$ cat src/rtl/fetch_pkg.sv
// Shared types and constants for the fetch sequencer: FSM state encoding,
// next-PC select encoding, default vectors and the branch sign-extension helper.
package fetch_pkg;

   localparam int PC_W        = 32;
   localparam int BR_W        = 16;
   localparam int DRAIN_CNT_W = 4;

   localparam logic [PC_W-1:0] DEF_RESET_VECTOR = 32'd50;
   localparam logic [PC_W-1:0] DEF_INT_VECTOR   = 32'd0;

   typedef enum logic [1:0] {
      ST_RUN    = 2'd0,
      ST_DRAIN  = 2'd1,
      ST_VECTOR = 2'd2
   } state_e;

   typedef enum logic [2:0] {
      PC_SEL_RESET  = 3'd0,
      PC_SEL_BRANCH = 3'd1,
      PC_SEL_EPC    = 3'd2,
      PC_SEL_INT    = 3'd3,
      PC_SEL_HOLD   = 3'd4,
      PC_SEL_INC    = 3'd5
   } pc_sel_e;

   // Branch targets arrive as 16-bit values and are sign-extended to a full PC.
   function automatic logic [PC_W-1:0] sext_branch(input logic [BR_W-1:0] addr);
      return {{(PC_W-BR_W){addr[BR_W-1]}}, addr};
   endfunction

endpackage

$ cat src/rtl/pc_next_mux.sv
// Combinational next-PC selector: reset vector, branch target (sign-extended),
// saved EPC, interrupt vector, hold, or PC+1 (wraps modulo 2^32).
module pc_next_mux
   import fetch_pkg::*;
#(
   parameter logic [PC_W-1:0] RESET_VECTOR = DEF_RESET_VECTOR,
   parameter logic [PC_W-1:0] INT_VECTOR   = DEF_INT_VECTOR
) (
   input  pc_sel_e          sel,
   input  logic [PC_W-1:0]  pc_cur,
   input  logic [PC_W-1:0]  epc_cur,
   input  logic [BR_W-1:0]  branch_addr,
   output logic [PC_W-1:0]  pc_next
);

   // Pick the next fetch address from the source chosen by the sequencer.
   always_comb begin
      // NOTE: pc_next gets a default before the case so no latch is inferred.
      pc_next = pc_cur;
      case (sel)
         PC_SEL_RESET:  pc_next = RESET_VECTOR;
         PC_SEL_BRANCH: pc_next = sext_branch(branch_addr);
         PC_SEL_EPC:    pc_next = epc_cur;
         PC_SEL_INT:    pc_next = INT_VECTOR;
         PC_SEL_HOLD:   pc_next = pc_cur;
         PC_SEL_INC:    pc_next = pc_cur + 32'd1;
         default:       pc_next = pc_cur;
      endcase
   end

endmodule

$ cat src/rtl/fetch_sequencer.sv
// Fetch-stage PC sequencer with a RUN/DRAIN/VECTOR interrupt-entry FSM.
// Owns the PC and EPC registers; all state updates on the falling clock edge
// so the instruction memory can read on the rising edge.
// Optional macro EPC_RETURN_EN adds the rti input (return to EPC from RUN).
module fetch_sequencer
   import fetch_pkg::*;
#(
   parameter logic [31:0] RESET_VECTOR = DEF_RESET_VECTOR,
   parameter logic [31:0] INT_VECTOR   = DEF_INT_VECTOR,
   parameter int unsigned DRAIN_CYCLES = 3
) (
   input  logic        clk,
   input  logic        reset,
   input  logic        stall,
   input  logic        branch,
   input  logic [15:0] branch_addr,
   input  logic        int_req,
`ifdef EPC_RETURN_EN
   input  logic        rti,
`endif
   output logic [31:0] pc,
   output logic        fetch_valid,
   output logic        flush_fd,
   output logic        int_ack,
   output logic [31:0] epc,
   output logic        busy
);

   // Drain counter counts down to zero; loading N-1 gives N DRAIN cycles.
   localparam logic [DRAIN_CNT_W-1:0] DRAIN_LOAD = DRAIN_CNT_W'(DRAIN_CYCLES - 1);

   state_e                 state_q, state_d;
   logic [DRAIN_CNT_W-1:0] drain_cnt_q, drain_cnt_d;
   logic [PC_W-1:0]        pc_q, pc_d;
   logic [PC_W-1:0]        epc_q, epc_d;
   logic                   fetch_valid_q, fetch_valid_d;
   logic                   flush_fd_q, flush_fd_d;
   logic                   int_ack_q, int_ack_d;
   pc_sel_e                pc_sel;
   logic                   rti_req;
   logic                   drain_done;

`ifdef EPC_RETURN_EN
   assign rti_req = rti;
`else
   assign rti_req = 1'b0;
`endif

   // Drain finishes on the cycle the counter is at zero and no stall holds it.
   assign drain_done = (drain_cnt_q == '0) && !stall;

   // State register; synchronous reset is folded into state_d.
   always_ff @(negedge clk) begin
      // NOTE: non-blocking assignment so every flop samples pre-edge values.
      state_q <= state_d;
   end

   // Next-state logic: RUN enters DRAIN only when no branch/rti outranks int_req.
   always_comb begin
      state_d = state_q;
      if (reset) begin
         state_d = ST_RUN;
      end else begin
         case (state_q)
            ST_RUN:    if (!branch && !rti_req && int_req) state_d = ST_DRAIN;
            ST_DRAIN:  if (drain_done) state_d = ST_VECTOR;
            ST_VECTOR: state_d = ST_RUN;
            default:   state_d = ST_RUN;
         endcase
      end
   end

   // Output/datapath logic: next PC source, EPC capture, drain count, pulses.
   // The interrupt vector is loaded on the edge leaving DRAIN and held through
   // the VECTOR cycle, so pc shows INT_VECTOR DRAIN_CYCLES+1 edges after entry.
   always_comb begin
      pc_sel        = PC_SEL_HOLD;
      epc_d         = epc_q;
      drain_cnt_d   = drain_cnt_q;
      fetch_valid_d = fetch_valid_q;
      flush_fd_d    = 1'b0;
      int_ack_d     = 1'b0;
      if (reset) begin
         pc_sel        = PC_SEL_RESET;
         epc_d         = '0;
         drain_cnt_d   = '0;
         fetch_valid_d = 1'b1;
      end else begin
         case (state_q)
            ST_RUN: begin
               fetch_valid_d = 1'b1;
               if (branch) begin
                  pc_sel     = PC_SEL_BRANCH;
                  flush_fd_d = 1'b1;
               end else if (rti_req) begin
                  pc_sel     = PC_SEL_EPC;
                  flush_fd_d = 1'b1;
               end else if (int_req) begin
                  epc_d         = pc_q;
                  drain_cnt_d   = DRAIN_LOAD;
                  fetch_valid_d = 1'b0;
                  flush_fd_d    = 1'b1;
               end else if (stall) begin
                  pc_sel = PC_SEL_HOLD;
               end else begin
                  pc_sel = PC_SEL_INC;
               end
            end
            ST_DRAIN: begin
               fetch_valid_d = 1'b0;
               // A branch resolving during drain becomes the return address.
               if (branch) epc_d = sext_branch(branch_addr);
               if (drain_done) begin
                  pc_sel        = PC_SEL_INT;
                  int_ack_d     = 1'b1;
                  fetch_valid_d = 1'b1;
               end else if (!stall) begin
                  drain_cnt_d = drain_cnt_q - 1'b1;
               end
            end
            ST_VECTOR: begin
               pc_sel        = PC_SEL_INT;
               fetch_valid_d = 1'b1;
            end
            default: begin
               pc_sel = PC_SEL_HOLD;
            end
         endcase
      end
   end

   pc_next_mux #(
      .RESET_VECTOR (RESET_VECTOR),
      .INT_VECTOR   (INT_VECTOR)
   ) u_pc_next_mux (
      .sel         (pc_sel),
      .pc_cur      (pc_q),
      .epc_cur     (epc_q),
      .branch_addr (branch_addr),
      .pc_next     (pc_d)
   );

   // Datapath and output registers.
   always_ff @(negedge clk) begin
      pc_q          <= pc_d;
      epc_q         <= epc_d;
      drain_cnt_q   <= drain_cnt_d;
      fetch_valid_q <= fetch_valid_d;
      flush_fd_q    <= flush_fd_d;
      int_ack_q     <= int_ack_d;
   end

   assign pc          = pc_q;
   assign epc         = epc_q;
   assign fetch_valid = fetch_valid_q;
   assign flush_fd    = flush_fd_q;
   assign int_ack     = int_ack_q;
   assign busy        = (state_q != ST_RUN);

endmodule
$ cat config.mk
export PLATFORM = ihp-sg13g2
export DESIGN_NAME = fetch_sequencer
export DESIGN_NICKNAME = d
export VERILOG_FILES = /design/src/rtl/fetch_pkg.sv /design/src/rtl/pc_next_mux.sv /design/src/rtl/fetch_sequencer.sv
export SDC_FILE = /design/constraint.sdc
export NUM_CORES = 1
export LEC_CHECK = 0
export ABC_CLOCK_PERIOD_IN_PS = 1780
export BUFFER_PORTS_ARGS = -buffer_cell sg13g2_buf_2
export CORE_UTILIZATION = 38
export DETAILED_ROUTE_END_ITERATION = 12
export GPL_ROUTABILITY_DRIVEN = 0
export PLACE_DENSITY = 0.58
export SYNTH_ARGS = -nofsm -noshare
export SYNTH_HDL_FRONTEND = slang
export SYNTH_SLANG_ARGS = --single-unit
$ cat constraint.sdc
create_clock -name clk -period 1.78 [get_ports clk]
set_input_delay 0.089 -clock clk [delete_from_list [all_inputs] [get_ports clk]]
set_output_delay 0.089 -clock clk [all_outputs]
set_load 0.02 [all_outputs]
==> impl_metrics.json, run 1 <==
{
  "vias_after_detailed_routing": 4419,
  "syn_area_mm2": 0.00773,
  "fp.dieArea_mm2": 0.0315,
  "vias_in_the_first_global_route": 4398,
  "fp.dieW_um": 178,
  "final_wl_um": 19000,
  "maxCapViolCount": 0,
  "layout.cells.most_common": "sg13g2_buf_2",
  "cell_chain_critical_path": "or2_1 -> buf_2",
  "synth_seq_cells": 73,
  "p_leak_nw": 629,
  "dr.pass1.iters": 4,
  "switching_share_pct": 23.1,
  "design_power_total_w": 0.00533,
  "vias_per_cell": 5.50,
  "min_path_type": "register to register",
  "synthesis.area_per_instance_um2": 14.9,
  "final_instance_count_excl_fillers": 804,
  "worstReg2RegStart": "pc[2]",
  "setup_viol_count_final": 0,
  "final_hold_viol_count": 0,
  "share_seq_of_total_power_pct": 46.1,
  "wire_per_inst_um": 23.7,
  "well_tap_count": 0,
  "hold_path_depth": 2,
  "reg2reg_setup_slack_ps": 150,
  "drt_drc_violations_left": 0,
  "critPathKind": "register to output port",
  "clock_tree.buffer_depth": 2,
  "post-cts-setup-buffer-count": 0,
  "pwr_density_cell_mw_per_mm2": 503,
  "clk_pin_slew_worst_paths_ps": 20,
  "numPlacedInstances": 708,
  "initial_core_util_pct": 38.9,
  "synth.yosys.seq_area_share_pct": 46.3,
  "timing.critical_path.slowest_cell_delay_ps": 220,
  "cts_resized": 1,
  "crit_path_top_delay_cell": "sg13g2_dfrbpq_2",
  "critical_path.top_delay_family": "flip-flops",
  "synth_cell_type_count": 33,
  "maximum_number_of_pins_on_one_net_before_global_route_repair": 17,
  "grt_antenna_before_repair": 0,
  "status": "finished with violations",
  "power.clock.fraction_pct": 43.0,
  "number_of_sinks_driven_by_the_clock_tree": 73,
  "rsz0062_at_grt": "false",
  "fanout_violations": 1,
  "clk_root_buffer_cell": "sg13g2_buf_8",
  "area_growth_pct": 37.0,
  "final_max_slew_viol_count": 0,
  "most-common-layout-cells": "sg13g2_buf_2, sg13g2_inv_1, sg13g2_tiehi",
  "place_hpwl_um": 14700,
  "r2r-end": "pc[18]",
  "p_sw_w": 0.00123,
  "cp.arrival_ps": 1630,
  "violations_in_the_final_reports": "max-fanout violations",
  "cts-htree-levels": 4,
  "tritoncts_clock_tree": "done",
  "filler_instances": 1202,
  "worst-r2r-cell-count": 7,
  "io_buffers": 88,
  "worst_slew_margin_rel_pct": 85.4,
  "pwr-share-comb_pct": 11.0,
  "timing_endpoint_of_the_critical_path": "busy",
  "worstMarginPinSlew_ps": 366,
  "timing.clock.skew_ps": 13.4,
  "total_of_warnings_raised_by_yosys": 1,
  "io_pins": 89,
  "core_region_area_mm2": 0.0199,
  "ant_nets": 0,
  "kind_of_start_point_of_the_critical_path": "register",
  "wl_metal2_um": 10300,
  "cp_num_buf_inv": 1,
  "synthCells": 520,
  "drt_first_iter_violations": 208,
  "global_route.usage.total_pct": 8.23,
  "power.internal_w": 0.00409,
  "clock_latency_of_the_later_clocked_register_in_the_worst_skew_pair_ps": 310,
  "critical_path.endpoint_type": "output port",
  "placement_rows": 37,
  "ctsHoldBuffers": 0,
  "design.final.nets": 820,
  "die-height_um": 178,
  "routed-wl-metal4_um": 671,
  "grt_overflow_total": 0,
  "critPathLaunch": "state_q[1]",
  "critPathMaxFanout": 8,
  "final_layout_size_suffix_gt1_share_pct": 18.0,
  "antenna_cells": 0,
  "worst-endpoint-required_ps": 1690,
  "metal3_length_um": 8040,
  "cts-buffers-inserted": 17,
  "worst-path-stages": 2,
  "grt_first_pass_wirelength_um": 29500,
  "ir_worst_vdd_uv": 12600
}
## worst min-delay path: stages (launching register included)
cell and delay, ps:
sg13g2_dfrbpq_1 180, sg13g2_nand2b_1 50, sg13g2_a21oi_1 30
## synthesized netlist by cell type
cell | count | share of area, %
sg13g2_buf_2 | 26 | 3.1
sg13g2_nor4_1 | 7 | 0.99
sg13g2_a21oi_1 | 57 | 6.7
sg13g2_nand3_1 | 23 | 2.7
sg13g2_mux2_1 | 8 | 1.9
sg13g2_a21o_1 | 6 | 0.99
sg13g2_tiehi | 1 | 0.094
sg13g2_or4_1 | 5 | 0.94
sg13g2_buf_1 | 21 | 2.0
sg13g2_nand2b_1 | 5 | 0.59
sg13g2_dfrbpq_1 | 73 | 46
sg13g2_or3_1 | 5 | 0.82
sg13g2_buf_8 | 3 | 0.92
sg13g2_buf_4 | 4 | 0.75
sg13g2_a22oi_1 | 8 | 1.1
sg13g2_xnor2_1 | 2 | 0.38
sg13g2_and2_1 | 12 | 1.4
sg13g2_nor2b_1 | 11 | 1.3
sg13g2_nor4_2 | 2 | 0.56
sg13g2_or2_1 | 5 | 0.59
sg13g2_xor2_1 | 1 | 0.19
sg13g2_and4_1 | 4 | 0.75
sg13g2_nand2_1 | 41 | 3.9
sg13g2_inv_1 | 22 | 1.5
sg13g2_and3_1 | 4 | 0.66
sg13g2_nor3_2 | 2 | 0.42
sg13g2_nand4_1 | 17 | 2.4
sg13g2_nor2_1 | 53 | 5.0
sg13g2_nor2_2 | 1 | 0.14
sg13g2_a221oi_1 | 2 | 0.38
sg13g2_nor3_1 | 42 | 4.9
sg13g2_o21ai_1 | 42 | 4.9
sg13g2_nand3b_1 | 5 | 0.82
## layer usage
layer / vias to the layer above / global-route usage [%] / share of wire [%]
Metal1: 2351 / - / -
Metal2: 1945 / 21.6 / 54
Metal3: 123 / 12.3 / 42
Metal4: 0 / 0 / 3.5
Metal5: - / 0 / 0
## kinds of logic after synthesis
kind of cell / share of synthesized area [%]
compound gates: 14.1
simple gates: 28.8
other cells: 0.0939
xor+xnor: 0.564
flops: 46.3
buf+inv: 8.24
mux: 1.88
## through the flow
step           instance area, um^2  setup slack, ps  util [%]  hold WS, ps  setup TNS (ps)
2_1_floorplan                 8360             -111         -          261            -481
6_report                     10600             61.1      53.3          296               0
3_3_place_gp                  9400             -173      47.3          280           -7000
3_5_place_dp                  9400             -204      47.3          291           -7850
5_1_grt                      10600             11.9      53.3          322               0
4_1_cts                      10600             18.3      53.3          299               0
## worst min-delay path by stage
| stage | from | to | slack [ps] |
|---|---|---|---|
| 2_1_floorplan | drain_cnt_q[3] | drain_cnt_q[3] | 260 |
| 3_3_place_gp | drain_cnt_q[3] | drain_cnt_q[3] | 280 |
| 3_5_place_dp | drain_cnt_q[3] | drain_cnt_q[3] | 290 |
| 4_1_cts | drain_cnt_q[3] | drain_cnt_q[3] | 300 |
| 5_1_grt | drain_cnt_q[3] | drain_cnt_q[3] | 320 |
| 6_report | drain_cnt_q[3] | drain_cnt_q[3] | 300 |
## flip-flops by register name (all words and copies together), names as in the netlist
signal	cells
int_ack	1
epc	32
fetch_valid	1
state_q	2
drain_cnt_q	4
flush_fd	1
pc	32
## power by group through the flow
stage	Clock [W]	Combinational [W]	Sequential [W]
after floorplan	0.000177	0.000312	0.00250
after global placement	0.000177	0.000577	0.00247
after detailed placement	0.000177	0.000584	0.00247
after CTS	0.00231	0.000588	0.00245
after global routing	0.00247	0.000647	0.00246
final	0.00229	0.000585	0.00245
## layout make-up
class	instances	area [um^2]	area share, %
Clock inverter	80	435	4.11
Timing Repair Buffer	170	1660	15.7
Sequential cell	73	3580	33.8
Multi-Input combinational cell	370	3520	33.3
Inverter	21	114	1.08
Tie cell	73	530	5.01
Clock buffer	17	749	7.08
Note: power is estimated with default switching activity, not from simulation.
==> inputs of run 2 (changes only) <==
--- a/config.mk
+++ b/config.mk
@@ -11,6 +11,7 @@
 export DETAILED_ROUTE_END_ITERATION = 12
 export GPL_ROUTABILITY_DRIVEN = 0
 export PLACE_DENSITY = 0.58
+export RECOVER_POWER = 25
 export SYNTH_ARGS = -nofsm -noshare
 export SYNTH_HDL_FRONTEND = slang
 export SYNTH_SLANG_ARGS = --single-unit
==> impl_metrics.json, run 2 (synthesis gave the netlist of run 1 again) <==
{
  "status": "finished with violations",
  "violations_in_the_final_reports": "max-fanout violations",
  "final_core_utilization_pct": 53.0,
  "post-cts-setup-buffer-count": 0,
  "min_path_type": "register to register",
  "fp.dieW_um": 178,
  "area_growth_pct": 36.2,
  "drt_first_iter_violations": 244,
  "maximum_number_of_pins_on_one_net_before_global_route_repair": 17,
  "critical_path.endpoint_type": "register",
  "fp.dieArea_mm2": 0.0315,
  "drt_drc_violations_left": 0,
  "numPlacedInstances": 708,
  "most-common-layout-cells": "sg13g2_inv_1, sg13g2_buf_2, sg13g2_tiehi",
  "filler_instances": 1215,
  "initial_core_util_pct": 38.9,
  "totalNegativeSetupSlack_ps": 0,
  "kind_of_start_point_of_the_critical_path": "input port",
  "cell_chain_critical_path": "buf_1 -> buf_2 -> nor2_1 -> a21oi_2 -> nor3_2 -> buf_8 -> buf_1 -> a21oi_1 -> o21ai_1",
  "p_leak_nw": 629,
  "timing.critical_path.slowest_cell_delay_ps": 150,
  "final_max_slew_viol_count": 0,
  "tritoncts_clock_tree": "done",
  "core_region_area_mm2": 0.0199,
  "layout.cells.most_common": "sg13g2_inv_1",
  "vias_in_the_first_global_route": 4398,
  "grt_first_pass_wirelength_um": 29500,
  "cts-buffers-inserted": 17,
  "final_wl_um": 19000,
  "r2r-end": "pc[18]",
  "worst_slew_margin_rel_pct": 85.4,
  "cp_num_buf_inv": 4,
  "number_of_sinks_driven_by_the_clock_tree": 73,
  "ir_worst_vdd_uv": 12600,
  "seqCellArea_mm2": 0.00358,
  "final_hold_viol_count": 0,
  "cts-htree-levels": 4,
  "critPathKind": "input port to register",
  "final_instance_count_excl_fillers": 804,
  "rsz0062_at_grt": "false",
  "worstReg2RegStart": "pc[2]",
  "grt_antenna_before_repair": 0,
  "well_tap_count": 0,
  "antenna_cells": 0,
  "reg2reg_setup_slack_ps": 150,
  "cp.arrival_ps": 1000,
  "critPathMaxFanout": 8,
  "maxCapViolCount": 0,
  "wire_per_inst_um": 23.6,
  "pwr_density_cell_mw_per_mm2": 505,
  "clock_latency_of_the_later_clocked_register_in_the_worst_skew_pair_ps": 310,
  "fanout_violations": 1,
  "worst-r2r-cell-count": 7,
  "multiInputGateArea_mm2": 0.00351,
  "crit_path_top_delay_cell": "sg13g2_nor3_2",
  "io_buffers": 88,
  "clk_root_buffer_cell": "sg13g2_buf_8",
  "clk_pin_slew_worst_paths_ps": 30,
  "final_layout_size_suffix_gt1_share_pct": 15.2,
  "design_power_total_w": 0.00531,
  "clock_tree.buffer_depth": 2,
  "critPathLaunch": "branch",
  "place_hpwl_um": 14700,
  "timing.clock.skew_ps": 13.0,
  "ctsHoldBuffers": 0,
  "die-height_um": 178,
  "dr.pass1.iters": 4,
  "critical_path.most_common_cell": "sg13g2_buf_1",
  "critical_path.top_delay_family": "buffers and inverters",
  "timing_endpoint_of_the_critical_path": "pc[18]",
  "setup_viol_count_final": 0,
  "vias_after_detailed_routing": 4392,
  "ant_nets": 0,
  "global_route.usage.total_pct": 8.23,
  "grt_overflow_total": 0,
  "vias_per_cell": 5.46,
  "worstMarginPinSlew_ps": 367,
  "worst-endpoint-required_ps": 1060,
  "cts_resized": 1,
  "placement_rows": 37,
  "worst-path-stages": 9,
  "io_pins": 89,
  "design.final.nets": 820,
  "hold-worst-slack_ps": 297
}
==> run 2: changes by cell type in the layout (fill, tap and decap cells not counted) <==
cell	change
sg13g2_buf_2	-21
sg13g2_nor3_2	-1
sg13g2_buf_1	+22
sg13g2_nor3_1	+1
sg13g2_buf_8	-1
==> run 2: stage by stage <==
stage	cell area [um^2]	setup WS, ps
2_1_floorplan	8360	-111
3_3_place_gp	9400	-173
3_5_place_dp	9400	-204
4_1_cts	10600	18.3
5_1_grt	10500	14.8
6_report	10500	59.9
==> run 2: worst min path at each step <==
stage / end / cells after the start / from
5_1_grt: drain_cnt_q[3] / 2 / drain_cnt_q[3]
3_5_place_dp: drain_cnt_q[3] / 2 / drain_cnt_q[3]
4_1_cts: drain_cnt_q[3] / 2 / drain_cnt_q[3]
2_1_floorplan: drain_cnt_q[3] / 2 / drain_cnt_q[3]
3_3_place_gp: drain_cnt_q[3] / 2 / drain_cnt_q[3]
6_report: drain_cnt_q[3] / 2 / drain_cnt_q[3]
==> run 2: power by group <==
group	internal (W)	total, W	switching (W)
Clock	0.00148	0.00229	0.000802
Combinational	0.000227	0.000575	0.000348
Sequential	0.00237	0.00245	0.0000787
Total	0.00409	0.00531	0.00123
==> run 2: area by class of cell <==
class                      instances  area share (%)
clock inverter                    80            4.14
inverter                          21            1.09
timing repair buffer             170            15.2
multi-input combinational        370            33.4
tie                               73            5.03
clock buffer                      17            7.12
sequential                        73            34.0
==> run 2: tightest hold or removal path, cell delays in order, from the launching register on <==
cell             delay (ps)
sg13g2_dfrbpq_1         180
sg13g2_nand2b_1          50
sg13g2_a21oi_1           30
==> run 2: routing by layer <==
layer	GRT usage, %	up-vias	wire [um]
Metal5	0	-	0
Metal4	0	0	517
Metal3	12.3	104	8080
Metal2	21.6	1938	10400
Metal1	-	2350	-
